## src/rtl/instr_encoder.sv

```systemverilog
// rtl/instr_encoder.sv - RV32I instruction encoder with registered valid/ready output and word address counter
module instr_encoder #(
  parameter int ADDR_W    = 8,
  parameter int BASE_ADDR = 0
) (
  input  logic              i_clk,
  input  logic              i_rst_n,
  input  logic              i_clear,
  input  logic              i_in_valid,
  output logic              o_in_ready,
  input  logic [2:0]        i_op_class,
  input  logic [1:0]        i_alu_op,
  input  logic [4:0]        i_rd,
  input  logic [4:0]        i_rs1,
  input  logic [4:0]        i_rs2,
  input  logic [31:0]       i_imm,
  output logic              o_out_valid,
  input  logic              i_out_ready,
  output logic [31:0]       o_out_instr,
  output logic [ADDR_W-1:0] o_out_addr,
  output logic              o_err,
  output logic [1:0]        o_err_code
);

  localparam logic [ADDR_W-1:0] LP_BASE = ADDR_W'(BASE_ADDR);

  localparam logic [2:0] CL_R      = 3'd0;
  localparam logic [2:0] CL_I      = 3'd1;
  localparam logic [2:0] CL_LOAD   = 3'd2;
  localparam logic [2:0] CL_STORE  = 3'd3;
  localparam logic [2:0] CL_BRANCH = 3'd4;
  localparam logic [2:0] CL_JAL    = 3'd5;
  localparam logic [2:0] CL_JALR   = 3'd6;

  localparam logic [6:0] OP_R      = 7'b0110011;
  localparam logic [6:0] OP_I      = 7'b0010011;
  localparam logic [6:0] OP_LOAD   = 7'b0000011;
  localparam logic [6:0] OP_STORE  = 7'b0100011;
  localparam logic [6:0] OP_BRANCH = 7'b1100011;
  localparam logic [6:0] OP_JAL    = 7'b1101111;
  localparam logic [6:0] OP_JALR   = 7'b1100111;

  localparam logic [1:0] ALU_SUB = 2'b01;

  logic              r_valid;
  logic [31:0]       r_instr;
  logic [ADDR_W-1:0] r_addr;
  logic              r_err;
  logic [1:0]        r_err_code;

  logic        w_accept;
  logic        w_fire;
  logic [2:0]  w_alu_f3;
  logic [31:0] w_word;
  logic        w_illegal;
  logic        w_range_bad;
  logic        w_misalign;
  logic [1:0]  w_code;
  logic        w_fit12;
  logic        w_fit13;
  logic        w_fit21;

  // A slot frees up when empty or draining this cycle; clear blocks intake
  assign o_in_ready  = !i_clear && (!r_valid || i_out_ready);
  assign w_accept    = i_in_valid && o_in_ready;
  assign w_fire      = r_valid && i_out_ready;

  assign o_out_valid = r_valid;
  assign o_out_instr = r_instr;
  assign o_out_addr  = r_addr;
  assign o_err       = r_err;
  assign o_err_code  = r_err_code;

  // Signed immediate fits when all bits above the field's sign bit match it
  assign w_fit12 = (i_imm[31:11] == '0) || (&i_imm[31:11]);
  assign w_fit13 = (i_imm[31:12] == '0) || (&i_imm[31:12]);
  assign w_fit21 = (i_imm[31:20] == '0) || (&i_imm[31:20]);

  // funct3 for the ALU ops shared by R and I classes
  always_comb begin
    w_alu_f3 = 3'b000;
    case (i_alu_op)
      2'b10:   w_alu_f3 = 3'b111;
      2'b11:   w_alu_f3 = 3'b110;
      default: w_alu_f3 = 3'b000;
    endcase
  end

  // Build the machine word and classify the request's problems
  always_comb begin
    w_word      = '0;
    w_illegal   = 1'b0;
    w_range_bad = 1'b0;
    w_misalign  = 1'b0;
    case (i_op_class)
      CL_R: begin
        w_word = {(i_alu_op == ALU_SUB) ? 7'b0100000 : 7'b0000000,
                  i_rs2, i_rs1, w_alu_f3, i_rd, OP_R};
      end
      CL_I: begin
        w_illegal   = (i_alu_op == ALU_SUB);
        w_range_bad = !w_fit12;
        w_word      = {i_imm[11:0], i_rs1, w_alu_f3, i_rd, OP_I};
      end
      CL_LOAD: begin
        w_range_bad = !w_fit12;
        w_word      = {i_imm[11:0], i_rs1, 3'b010, i_rd, OP_LOAD};
      end
      CL_STORE: begin
        w_range_bad = !w_fit12;
        w_word      = {i_imm[11:5], i_rs2, i_rs1, 3'b010, i_imm[4:0], OP_STORE};
      end
      CL_BRANCH: begin
        w_range_bad = !w_fit13;
        w_misalign  = i_imm[0];
        w_word      = {i_imm[12], i_imm[10:5], i_rs2, i_rs1, 3'b000,
                       i_imm[4:1], i_imm[11], OP_BRANCH};
      end
      CL_JAL: begin
        w_range_bad = !w_fit21;
        w_misalign  = i_imm[0];
        w_word      = {i_imm[20], i_imm[10:1], i_imm[11], i_imm[19:12], i_rd, OP_JAL};
      end
      CL_JALR: begin
        w_range_bad = !w_fit12;
        w_word      = {i_imm[11:0], i_rs1, 3'b000, i_rd, OP_JALR};
      end
      default: w_illegal = 1'b1;
    endcase
  end

  // Highest-priority error wins; zero means the request encodes cleanly
  always_comb begin
    w_code = 2'b00;
    if (w_illegal)        w_code = 2'b01;
    else if (w_range_bad) w_code = 2'b10;
    else if (w_misalign)  w_code = 2'b11;
  end

  // Output slot: load a clean word on accept, empty it when drained
  always_ff @(posedge i_clk or negedge i_rst_n) begin
    if (!i_rst_n) begin
      r_valid <= 1'b0;
      r_instr <= '0;
    end else if (i_clear) begin
      r_valid <= 1'b0;
    end else if (w_accept && (w_code == 2'b00)) begin
      r_valid <= 1'b1;
      r_instr <= w_word;
    end else if (w_fire) begin
      r_valid <= 1'b0;
    end
  end

  // Word address advances once per delivered word, wrapping naturally
  always_ff @(posedge i_clk or negedge i_rst_n) begin
    if (!i_rst_n) begin
      r_addr <= LP_BASE;
    end else if (i_clear) begin
      r_addr <= LP_BASE;
    end else if (w_fire) begin
      r_addr <= r_addr + ADDR_W'(1);
    end
  end

  // Sticky error flag; the code of the first error is kept until clear
  always_ff @(posedge i_clk or negedge i_rst_n) begin
    if (!i_rst_n) begin
      r_err      <= 1'b0;
      r_err_code <= 2'b00;
    end else if (i_clear) begin
      r_err      <= 1'b0;
      r_err_code <= 2'b00;
    end else if (w_accept && (w_code != 2'b00)) begin
      r_err <= 1'b1;
      if (!r_err) r_err_code <= w_code;
    end
  end

endmodule

```

## config.mk

```make
export PLATFORM = ihp-sg13g2
export DESIGN_NAME = instr_encoder
export DESIGN_NICKNAME = d
export VERILOG_FILES = /design/src/rtl/instr_encoder.sv
export SDC_FILE = /design/constraint.sdc
export NUM_CORES = 1
export LEC_CHECK = 0
export BUFFER_PORTS_ARGS = -buffer_cell sg13g2_buf_2
export CORE_ASPECT_RATIO = 1.1
export CORE_MARGIN = 25
export CORE_UTILIZATION = 35
export DETAILED_ROUTE_END_ITERATION = 10
export GPL_TIMING_DRIVEN = 0
export PLACE_DENSITY_LB_ADDON = 0.05
export SLEW_MARGIN = 20
export SYNTH_ARGS = -nofsm -noshare
export SYNTH_HDL_FRONTEND = slang
export SYNTH_SLANG_ARGS = --single-unit
```

## constraint.sdc

```tcl
create_clock -name i_clk -period 3 [get_ports i_clk]
set_input_delay 0.15 -clock i_clk [delete_from_list [all_inputs] [get_ports i_clk]]
set_output_delay 0.15 -clock i_clk [all_outputs]
set_load 0.02 [all_outputs]
```

== After elaboration in Yosys (flattened, before gate mapping) ==
Cells that the tools add are included.

* Register bits: 44
* Input port bits: 57
* Logic and storage cells: 67

* Mux-type cells: 19
* Add/sub/neg operators: 1
* Eq/ne operators: 10
* Bitwise gates (word level): 1
* Reduce and logical (&&, ||, !) cells: 31

{| class="wikitable"
|+ Operators by type and width
! operator !! number
|-
| 32-bit one-hot mux with 7 select lines || 1
|-
| 21-bit logical NOT || 1
|-
| 21-bit AND reduction || 1
|-
| 20-bit logical NOT || 1
|-
| 20-bit AND reduction || 1
|-
| 8-bit two-way mux || 2
|-
| 12-bit logical NOT || 1
|-
| 2-bit two-way mux || 6
|-
| 12-bit AND reduction || 1
|-
| 3-bit == test, second input constant || 3
|-
| 8-bit by 1-bit adder with 8-bit output, second input constant || 1
|-
| 3-bit by 2-bit == test with 1-bit output, second input constant || 2
|-
| 1-bit two-way mux || 6
|-
| 6-bit two-way mux || 1
|-
| 3-bit one-hot mux with 2 select lines || 1
|-
| 2-bit nonzero test || 3
|-
| 6-bit OR reduction || 1
|-
| 1-bit logical AND || 5
|-
| 1-bit logical NOT || 5
|-
| 2-bit == test, second input constant || 2
|-
| 1-bit logical OR || 4
|-
| 2-bit AND reduction || 2
|-
| 4-bit OR reduction || 1
|-
| 3-bit by 1-bit == test with 1-bit output, second input constant || 1
|-
| 9 further kinds || 9
|}

== Longest topological paths before layout ==
Gate-level depths: netlist of the first run.

* Word-level depth: 10
* Gate-level depth with buffers: 9

== Worst setup path after synthesis of the first run ==
No wires, ideal clock.

* Path type: in2reg
* Start point: input port i_imm[19]
* End point: register r_instr[10], in the netlist o_out_instr[10]
* Path slack: 1649 ps
* Setup time: 119 ps
* Required time: 2881 ps
* Arrival: 1233 ps
* Stages on the path: 8
* Path buffers: 2
* Path through: nor4_1 > and2_1 > nand4_1 > a221oi_1 > nand4_1 > buf_4 > buf_8 > mux2_1

* Longest elaborated chain between the ends: 9
* Elaborated cells between the ends (all ways): 14
* Those cells by class: 3 x mux; 11 x reduce/logical

{| class="wikitable"
|+ RTL lines
! item !! line !! text
|-
| from (decl) || 16 || <nowiki>input logic [31:0] i_imm,</nowiki>
|-
| 21-bit logical NOT (tied with other cells) || 75 || <nowiki>assign w_fit12 = (i_imm[31:11] == '0) || (&i_imm[31:11]);</nowiki>
|-
| 1-bit logical OR (on tied branches) || 75, 76 ||
|-
| 1-bit logical NOT (on tied branches) || - ||
|-
| 1-bit one-hot mux with 3 select lines * || 95 || <nowiki>case (i_op_class)</nowiki>
|-
| 2-bit two-way mux * || 136 || <nowiki>else if (w_range_bad) w_code = 2'b10;</nowiki>
|-
| 2-bit two-way mux * || 135 || <nowiki>if (w_illegal) w_code = 2'b01;</nowiki>
|-
| 2-bit logical NOT * || 147 || <nowiki>end else if (w_accept && (w_code == 2'b00)) begin</nowiki>
|-
| 1-bit logical AND * || 147 ||
|-
| 2-bit AND reduction (no line) * || - ||
|-
| to (signal assigned) || 149 || <nowiki>r_instr <= w_word;</nowiki>
|-
| to (decl) || 46 || <nowiki>logic [31:0] r_instr;</nowiki>
|}

Mark *: on every way between the ends. The rest lies on a longest branch, timed or not.
A chain may end at the register's enable or synchronous reset.

== Worst setup path in the final report of the first run ==
* Start point: input port i_op_class[2]
* End point: register r_instr[26], in the netlist o_out_instr[26]

* Longest elaborated chain between the ends: 9
* Elaborated cells between the ends (all ways): 20
* Those cells by class: 6 x eq/ne; 7 x mux; 7 x reduce/logical

{| class="wikitable"
|+ RTL lines
! item !! line !! text
|-
| from (decl) || 11 || <nowiki>input logic [2:0] i_op_class,</nowiki>
|-
| 3-bit == test || 95 ||
|-
| 2-bit OR reduction (no line) || - ||
|-
| 1-bit two-way mux || 95 ||
|-
| 2-bit two-way mux || 137 || <nowiki>else if (w_misalign) w_code = 2'b11;</nowiki>
|-
| 2-bit two-way mux || 136 ||
|-
| 2-bit two-way mux || 135 ||
|-
| 2-bit logical NOT || 147 ||
|-
| 1-bit logical AND || 147 ||
|-
| 2-bit AND reduction (no line) || - ||
|}

Several ways; a longest one is shown, not always the timed one.

==> flow_summary.ini, run 1 <==
[critical_path]
critical_path.startpoint = i_op_class[2]
end_kind = flip-flop
worst-setup-path-type = in -> reg
arrival_ns = 1.91
reg2reg_to = o_out_instr[26]
r2r_start = o_out_valid
rrSetupSlack_ns = 1.73
startpoint_type = input pin
endpoint = o_out_instr[26]
r2r_cells = 7
cp_data_required_time_ns = 3.11
path_max_fanout = 8

[clocking]
cts_sinks = 43
clk_pin_slew_ns = 0.04
cts_tree = built
hold_buffers = 0
cts_buffers = 9
cts-root-buf = buf_4
clockBufferDepth = 2
cts_resized = 0
cts_setup_buffers = 0
cts_max_level = 3
clk_latency_ns = 0.23

[global_routing]
antenna_found_initial = 0
grt_pass1_vias = 2560
grt_pass1_wl_um = 18200
overflow = 0
grt_usage_pct = 6.19
grt_start_max_net_pins = 9

[job]
cap_violations = 0

[routing]
drtPass1Iterations = 4
post_drt_wl_per_cell_um = 30.3
drc = 0
vias_per_cell = 5.94
wl_um = 12100
drt_iter0_drc = 118
postRouteAntennaNets = 0
vias = 2380

[timing]
slew_viol_final = 0
skew_ns = 0.00617
fin_crit_sh_pct = 59.8
slew_headroom_pct = 85.7
max_freq_ghz = 0.558
drv_fanout = 0
finalHoldViolCount = 0
setup_tns_ns = 0
whs_ns = 0.150
tightest_slew_ns = 0.358
setup_viol = 0
rsz0062_at_grt = false
period_needed_ns = 1.79

[floorplan]
die_w_um = 159
die_y_um = 169
die_area_sq_um = 26900
rows = 31
initial_core_util_pct = 35.9
io_pins = 102
core_sq_um = 12700
taps = 0

[cells_and_area]
antenna_cells_inserted = 0
layout.area.seq_sq_um = 2110
instances_no_fill = 401
layout.nets = 455
multi_input_area_sq_um = 2200
fill_cells = 800
area_delta_synth_final_pct = 27.3
fin_util_pct = 45.7
drive_gt1_share_pct = 29.4

[power]
irDropWorstVdd_uv = 1950
finalPower_mw = 1.60
powerDensity_nw_per_um2 = 277
p_leak_nw = 455

[logic_synthesis]
postSynthAreaPerCell_sq_um = 17.3
synth_area_leaders = dfrbpq_1 (46%), mux2_1 (16%), nor2_1 (4.5%), a21oi_1 (3.8%), nand2_1 (3.7%)
synth_top_area_share_pct = 46.4
syn_nets = 320
seq_area_frac_synth_pct = 46.4
synth_flop_cell = dfrbpq_1
synthCells = 263
ys_types = 27
synth_seq_cells = 43
ys_warn_count = 1
yosysTopAreaCell = dfrbpq_1
syn-cell-area_sq_um = 4540

[placed_design]
dp_cells = 387
hpwl_um = 9940
numPortBuffers = 101
gp_congestion = 0.543

[status]
status = completed

[hold_path]
min_from = i_clear
hp-class = in -> reg
## routing by layer
| layer | share of wire, % | wire [um] | GRT usage, % | vias up |
|---|---|---|---|---|
| Metal5 | 0 | 0 | 0 | - |
| Metal3 | 48 | 5780 | 10.5 | 33 |
| Metal1 | - | - | - | 1246 |
| Metal4 | 0.96 | 117 | 0 | 0 |
| Metal2 | 51 | 6240 | 14.7 | 1101 |
## Yosys cell counts (5+ instances only)
cell       n
nor2b_1    5
nand4_1    9
nand2_1   23
a21oi_1   19
o21ai_1   12
nor2_1    28
a22oi_1   11
xor2_1     5
and2_1    11
buf_1     11
inv_1      7
nand3_1    6
mux2_1    39
dfrbpq_1  43
a221oi_1   6
## worst min-delay path by stage
stage / end / cells past startpoint / slack [ns]
2_1_floorplan: o_err / 0 / 0.25
3_3_place_gp: o_err_code[0] / 2 / 0.28
3_5_place_dp: o_out_instr[1] / 1 / 0.29
4_1_cts: o_out_addr[0] / 3 / 0.13
5_1_grt: o_out_addr[0] / 3 / 0.12
6_report: o_out_addr[0] / 3 / 0.15
## placed cells by master, fill, tap and decap left out
cell type / n
a21o_1: 2
nor2_1: 28
xor2_1: 5
nand2_1: 23
and3_1: 1
nor4_1: 4
a221oi_1: 6
buf_1: 34
buf_8: 3
mux2_1: 39
a21oi_1: 19
nor3_1: 4
nand2b_1: 2
inv_1: 12
a22oi_1: 11
dfrbpq_1: 43
buf_4: 11
nor4_2: 2
and2_1: 11
nand3_1: 6
or2_1: 2
nand4_1: 9
nor2b_1: 5
xnor2_1: 4
o21ai_1: 12
buf_2: 102
nand3b_1: 1
## state kept, by name (all words and copies together), names as in the netlist
name and cells:
o_out_instr 31, o_out_addr 8, o_err_code 2, o_err 1, o_out_valid 1
## worst max-delay path, stage by stage
cell	delay [ns]
buf_2	0.06
buf_4	0.08
buf_1	0.16
nor2b_1	0.08
o21ai_1	0.11
nand4_1	0.13
a221oi_1	0.35
nand4_1	0.20
buf_4	0.14
buf_8	0.08
buf_1	0.18
mux2_1	0.18
## power breakdown
group          switching (mW)  internal (mW)  total [mW]
sequential             0.0391          0.935       0.974
clock                   0.140          0.115       0.256
combinational           0.192          0.176       0.368
## layout make-up
class | instances | share of cell area (%)
timing repair buffer | 124 | 18.7
inverter | 7 | 0.659
multi-input combinational | 196 | 38.1
sequential | 43 | 36.5
clock buffer | 9 | 2.26
buffer | 17 | 3.27
clock inverter | 5 | 0.471
## logic make-up after synthesis
logic type / Yosys count / share of synthesized area [%]
flip-flops: 43 / 46.4
AND/OR/NAND/NOR: 98 / 18.8
AO/OA/AOI/OAI: 50 / 11.3
XOR/XNOR: 9 / 2.88
buffers and inverters: 24 / 5.00
multiplexers: 39 / 15.6
## stage by stage
stage / area, sq um / setup slack [ns]
floorplan: 4540 / 1.65
global placement: 5450 / 1.33
detailed placement: 5620 / 0.948
CTS: 5780 / 1.19
global route: 5780 / 1.07
finish: 5780 / 1.21
No activity file was read; power rests on OpenSTA's default activity.
==> run 2: changes to the inputs <==
--- a/config.mk
+++ b/config.mk
@@ -5,6 +5,7 @@
 export SDC_FILE = /design/constraint.sdc
 export NUM_CORES = 1
 export LEC_CHECK = 0
+export ABC_AREA = 1
 export BUFFER_PORTS_ARGS = -buffer_cell sg13g2_buf_2
 export CORE_ASPECT_RATIO = 1.1
 export CORE_MARGIN = 25
==> constraint.sdc (replaced) <==
create_clock -name i_clk -period 1.6 [get_ports i_clk]
set_input_delay 0.08 -clock i_clk [delete_from_list [all_inputs] [get_ports i_clk]]
set_output_delay 0.08 -clock i_clk [all_outputs]
set_load 0.02 [all_outputs]
==> run 2 against run 1 <==
Worst setup slack got worse by 1.0 ns. Synthesized area decreased by 8.1%. Sequential share of layout area increased by 3.0 points. Non-clock buffer count decreased by 15. Sequential power increased by 80%. Clock skew about the same. Total power increased by 73%. Routed wire length decreased by 8.1%. Global-route usage decreased by 0.11 points. Via count decreased by 7.3%. Synthesized cell count increased by 7.6%. Utilization increased by 1.6 points.
==> flow_summary.ini, run 2 <==
[status]
status = completed

[floorplan]
initial_core_util_pct = 36.9
die_w_um = 154
core_sq_um = 11300
die_y_um = 165
die_area_sq_um = 25300
taps = 0
io_pins = 102
rows = 29

[routing]
vias_per_cell = 5.35
post_drt_wl_per_cell_um = 27.1
postRouteAntennaNets = 0
drt_iter0_drc = 73
dr_wl_metal4_um = 70
drtPass1Iterations = 4
dr_wl_metal3_um = 5220
wl_metal2_um = 5860
wl_um = 11200
vias = 2206
drc = 0

[clocking]
cts_resized = 0
clockBufferDepth = 2
cts_max_level = 3
cts_tree = built
cts-root-buf = buf_4
clk_pin_slew_ns = 0.05
cts_buffers = 9
clk_latency_ns = 0.23
cts_sinks = 43
cts_setup_buffers = 0
hold_buffers = 0

[logic_synthesis]
synth_area_leaders = dfrbpq_1 (51%), nand2_1 (11%), o21ai_1 (8.3%), nor2_1 (5.7%), a22oi_1 (3.9%)
ys_warn_count = 1
synthCells = 283
synth_commonest_cells = nand2_1 (64), dfrbpq_1 (43), o21ai_1 (38), nor2_1 (33), inv_1 (23)
synth_top_area_share_pct = 50.5
yosysTopAreaCell = dfrbpq_1
syn-cell-area_sq_um = 4170
seq_area_frac_synth_pct = 50.5
postSynthAreaPerCell_sq_um = 14.7
synth_flop_cell = dfrbpq_1
ys_types = 22
synth.most_common_cell = nand2_1
syn_nets = 340
synth_seq_cells = 43

[power]
irDropWorstVdd_uv = 6300
finalPower_mw = 2.77
p_clk_share_pct = 17.1
powerDensity_nw_per_um2 = 519
swShare_pct = 23.0
switching_power_uw = 637
pwr-share-comb_pct = 19.9
p_leak_nw = 393
seqPwrFrac_pct = 63.0
p_int_mw = 2.13

[timing]
slew_headroom_pct = 86.3
finalHoldViolCount = 0
tightest_slew_ns = 0.343
fin_crit_sh_pct = 88.4
whs_ns = 0.0265
drv_fanout = 0
setup_tns_ns = 0
skew_ns = 0.00578
max_freq_ghz = 0.707
slew_viol_final = 0
period_needed_ns = 1.41
setup_viol = 0
rsz0062_at_grt = false

[global_routing]
grt_pass1_wl_um = 16500
grt_start_max_net_pins = 9
antenna_found_initial = 0
grt_pass1_vias = 2395
overflow = 0
grt_usage_pct = 6.09

[hold_path]
hold_depth = 3
hp-class = in -> reg
min_to = o_out_instr[27]
min_from = i_imm[7]

[cells_and_area]
multi_input_area_sq_um = 1740
layout.nets = 466
antenna_cells_inserted = 0
drive_gt1_share_pct = 30.6
fill_cells = 737
largest_register_ffs = 31
final_common_cell = buf_2
layout.area.seq_sq_um = 2110
area_delta_synth_final_pct = 28.1
final_cell_mix = buf_2 (100), nand2_1 (64), dfrbpq_1 (43), o21ai_1 (38), nor2_1 (33)

[critical_path]
slowest_delay_ns = 0.30
r2r_start = o_out_valid
r2r_cells = 18
reg2reg_to = o_out_addr[7]
path_max_fanout = 8
critical_path.slowest_cell = nor2_1
startpoint_type = input pin
worst-setup-path-type = in -> reg
cp_data_required_time_ns = 1.70
arrival_ns = 1.51
rrSetupSlack_ns = 0.26
cp_cell_sequence = buf_2 > inv_1 > nor2_1 > nand2_1 > nand4_1 > nand2b_1 > buf_4 > buf_4 > buf_1 > nand2_1 > o21ai_1
end_kind = flip-flop

[placed_design]
numPortBuffers = 100
hpwl_um = 9260
gp_congestion = 0.545

[job]
cap_violations = 0
-- run 2: cell count changes after synthesis, sizes merged, moves of 6 or more --
cell   delta
nand2    +43
nand4     -6
inv      +18
a21oi    -11
nor4      -6
and2      -7
buf       -6
mux2     -39
o21ai    +26
nor2      +9
nor3      +8
-- run 2: kinds of logic after synthesis --
family,synth area share [%]
AOI/OAI and AO/OA,14.7
buffers and inverters,7.74
and+or+nand+nor,27.0
DFF,50.5
-- run 2: worst max path at each step --
stage	from	to	slack, ns	depth (start not counted)
finish	i_op_class[2]	o_out_instr[15]	0.19	11
global route	i_op_class[2]	o_out_instr[18]	0.03	11
CTS	i_op_class[2]	o_out_instr[19]	0.19	11
global placement	i_op_class[2]	o_out_instr[24]	0.14	10
detailed placement	i_op_class[2]	o_out_instr[19]	-0.05	11
floorplan	o_out_valid	o_out_addr[7]	0.36	18
-- run 2: final cells by class --
type	count	area share, %
buffer	11	3.43
clock buffer	9	2.44
clock inverter	5	0.509
inverter	25	2.61
multi-input combinational	204	32.6
sequential	43	39.4
timing repair buffer	115	19.0
-- run 2: per-layer routing --
metal / part of all wire, % / GRT usage [%]
Metal3: 47 / 10.2
Metal5: 0 / 0
Metal4: 0.63 / 0
Metal2: 53 / 14.7
-- run 2: metrics by stage --
step           instances  utilization (%)  worst slack, ns  cell area [sq um]
6_report             412             47.2            0.186               5350
2_1_floorplan        283                -            0.361               4170
3_3_place_gp         383             44.9            0.142               5080
5_1_grt              412             47.2           0.0325               5350
3_5_place_dp         398             45.9          -0.0535               5190
4_1_cts              412             47.2            0.193               5350
-- run 2: critical path: cells and delay by family --
family / cells / cell delay [ns]
buffers and inverters: 5 / 0.61
AND/OR/NAND/NOR: 5 / 0.78
AO/OA/AOI/OAI: 1 / 0.05
-- run 2: power by group through the flow --
stage	Combinational (mW)	Clock [mW]	Sequential (mW)
final	0.551	0.474	1.75
after global routing	0.613	0.535	1.76
after CTS	0.566	0.491	1.75
after detailed placement	0.562	0	1.77
after global placement	0.555	0	1.76
after floorplan	0.174	0	1.87
==> run 3: changes to the inputs <==
--- a/config.mk
+++ b/config.mk
@@ -5,13 +5,11 @@
 export SDC_FILE = /design/constraint.sdc
 export NUM_CORES = 1
 export LEC_CHECK = 0
-export ABC_AREA = 1
 export BUFFER_PORTS_ARGS = -buffer_cell sg13g2_buf_2
 export CORE_ASPECT_RATIO = 1.1
 export CORE_MARGIN = 25
 export CORE_UTILIZATION = 35
 export DETAILED_ROUTE_END_ITERATION = 10
-export GPL_TIMING_DRIVEN = 0
 export PLACE_DENSITY_LB_ADDON = 0.05
 export SLEW_MARGIN = 20
 export SYNTH_ARGS = -nofsm -noshare
==> run 3 against run 2 <==
Critical path depth is 3 lower. Via count increased by 4.4%. Cell count is 3.6% lower. Worst setup slack improved by 0.060 ns. Utilization down 2.1 points. Clock skew shrank 0.0026 ns. Critical path type unchanged. Largest power group unchanged.
==> flow_summary.ini, run 3 (synthesis gave the netlist of run 1 again) <==
[placed_design]
numPortBuffers = 101
hpwl_um = 9610
gp_congestion = 0.548
placed_cell_area_sq_um = 5540
dp_cells = 382

[cells_and_area]
fill_cells = 797
instances_no_fill = 397
largest_register_ffs = 31
drive_gt1_share_pct = 29.2
stdcell_area_sq_um = 5720
final_common_cell = buf_2
area_delta_synth_final_pct = 26.0
antenna_cells_inserted = 0
final_cell_mix = buf_2 (102), dfrbpq_1 (43), mux2_1 (39), buf_1 (31), nor2_1 (28)
layout.nets = 451

[routing]
drc = 0
post_drt_wl_per_cell_um = 29.2
vias_per_cell = 5.80
postRouteAntennaNets = 0
drtPass1Iterations = 5
wl_um = 11600
vias = 2302
drt_iter0_drc = 102

[floorplan]
rows = 31
core_sq_um = 12700
die_y_um = 169
die_area_sq_um = 26900
io_pins = 102
die_w_um = 159
taps = 0
initial_core_util_pct = 35.9

[critical_path]
reg2reg_to = o_out_instr[26]
startpoint_type = input pin
worst-setup-path-type = in -> reg
end_kind = flip-flop
r2r_cells = 6
path_max_fanout = 8
arrival_ns = 1.46
rrSetupSlack_ns = 0.38
cp_data_required_time_ns = 1.71
r2r_start = o_out_valid

[global_routing]
grt_start_max_net_pins = 9
overflow = 0
grt_pass1_wl_um = 17500
antenna_found_initial = 0
grt_usage_pct = 5.85
grt_pass1_vias = 2499

[clocking]
clockBufferDepth = 2
cts_setup_buffers = 0
clk_pin_slew_ns = 0.05
clk_latency_ns = 0.23
cts_tree = built
cts_max_level = 3
cts_sinks = 43
cts_buffers = 9
cts_resized = 0
cts-root-buf = buf_4

[timing]
period_needed_ns = 1.35
drv_fanout = 0
whs_ns = 0.0336
rsz0062_at_grt = false
tightest_slew_ns = 0.309
fin_crit_sh_pct = 84.6
setup_viol = 0
slew_headroom_pct = 87.7
slew_viol_final = 0
max_freq_ghz = 0.738
finalHoldViolCount = 0
skew_ns = 0.00322

[power]
p_leak_nw = 460
powerDensity_nw_per_um2 = 522
irDropWorstVdd_uv = 3140

[job]
cap_violations = 0

[status]
status = completed

[hold_path]
hp-class = in -> async
==> run 3: cell types whose count changed in the layout (fill, tap and decap cells not counted), sizes merged, moves of 9 or more <==
cell and change:
nand2 -43, o21ai -26, inv -18, nor2 -9, mux2 +39, buf +10
a21oi +11
==> run 3: per-stage QoR <==
step	setup TNS [ns]	total power, mW	utilization, %	setup slack (ns)
detailed placement	-0.0877	2.55	43.8	-0.0170
floorplan	0	2.21	-	0.319
global route	0	3.14	45.2	0.131
global placement	0	2.55	43.8	0.0766
CTS	0	3.03	45.2	0.236
finish	0	2.98	45.2	0.246
==> run 3: layout make-up <==
class	instances	area, sq um	area share [%]
multi-input cells	196	2200	38.6
clock inverters	5	27.2	0.476
repair buffers	137	1210	21.2
flip-flops and latches	43	2110	36.8
inverters	7	38.1	0.666
clock buffers	9	131	2.28
==> run 3: power by group <==
group	internal [mW]	switching [mW]	total (mW)
registers	1.75	0.0815	1.84
logic	0.325	0.350	0.676
clock network	0.216	0.254	0.471
==> run 3: metal layers <==
layer	up-vias	wire length, um	track usage [%]
Metal4	0	85	0
Metal2	1040	6150	14.5
Metal5	-	0	0
Metal3	27	5350	9.46
Metal1	1235	-	-
==> run 3: worst max-delay path by stage <==
stage                          from              end  slack [ns]  cells after the start
after global placement    i_imm[29]  o_out_instr[10]        0.08                      9
after global routing      i_imm[18]  o_out_instr[26]        0.13                      9
after detailed placement  i_imm[18]  o_out_instr[16]       -0.02                      8
final                     i_imm[29]  o_out_instr[26]        0.25                      8
after CTS                 i_imm[18]  o_out_instr[21]        0.24                      9
after floorplan           i_imm[19]  o_out_instr[10]        0.32                      8
==> run 3: repair_timing <==
action,4_1_cts,5_1_grt
setup endpoints to repair,0,0
hold buffers,1,0
hold endpoints to repair,1,0
==> run 3: critical path: stages <==
cell,delay (ns)
buf_2,0.06
nor4_1,0.29
nand4_1,0.16
a221oi_1,0.22
nand4_1,0.23
buf_4,0.17
buf_1,0.10
mux2_1,0.14
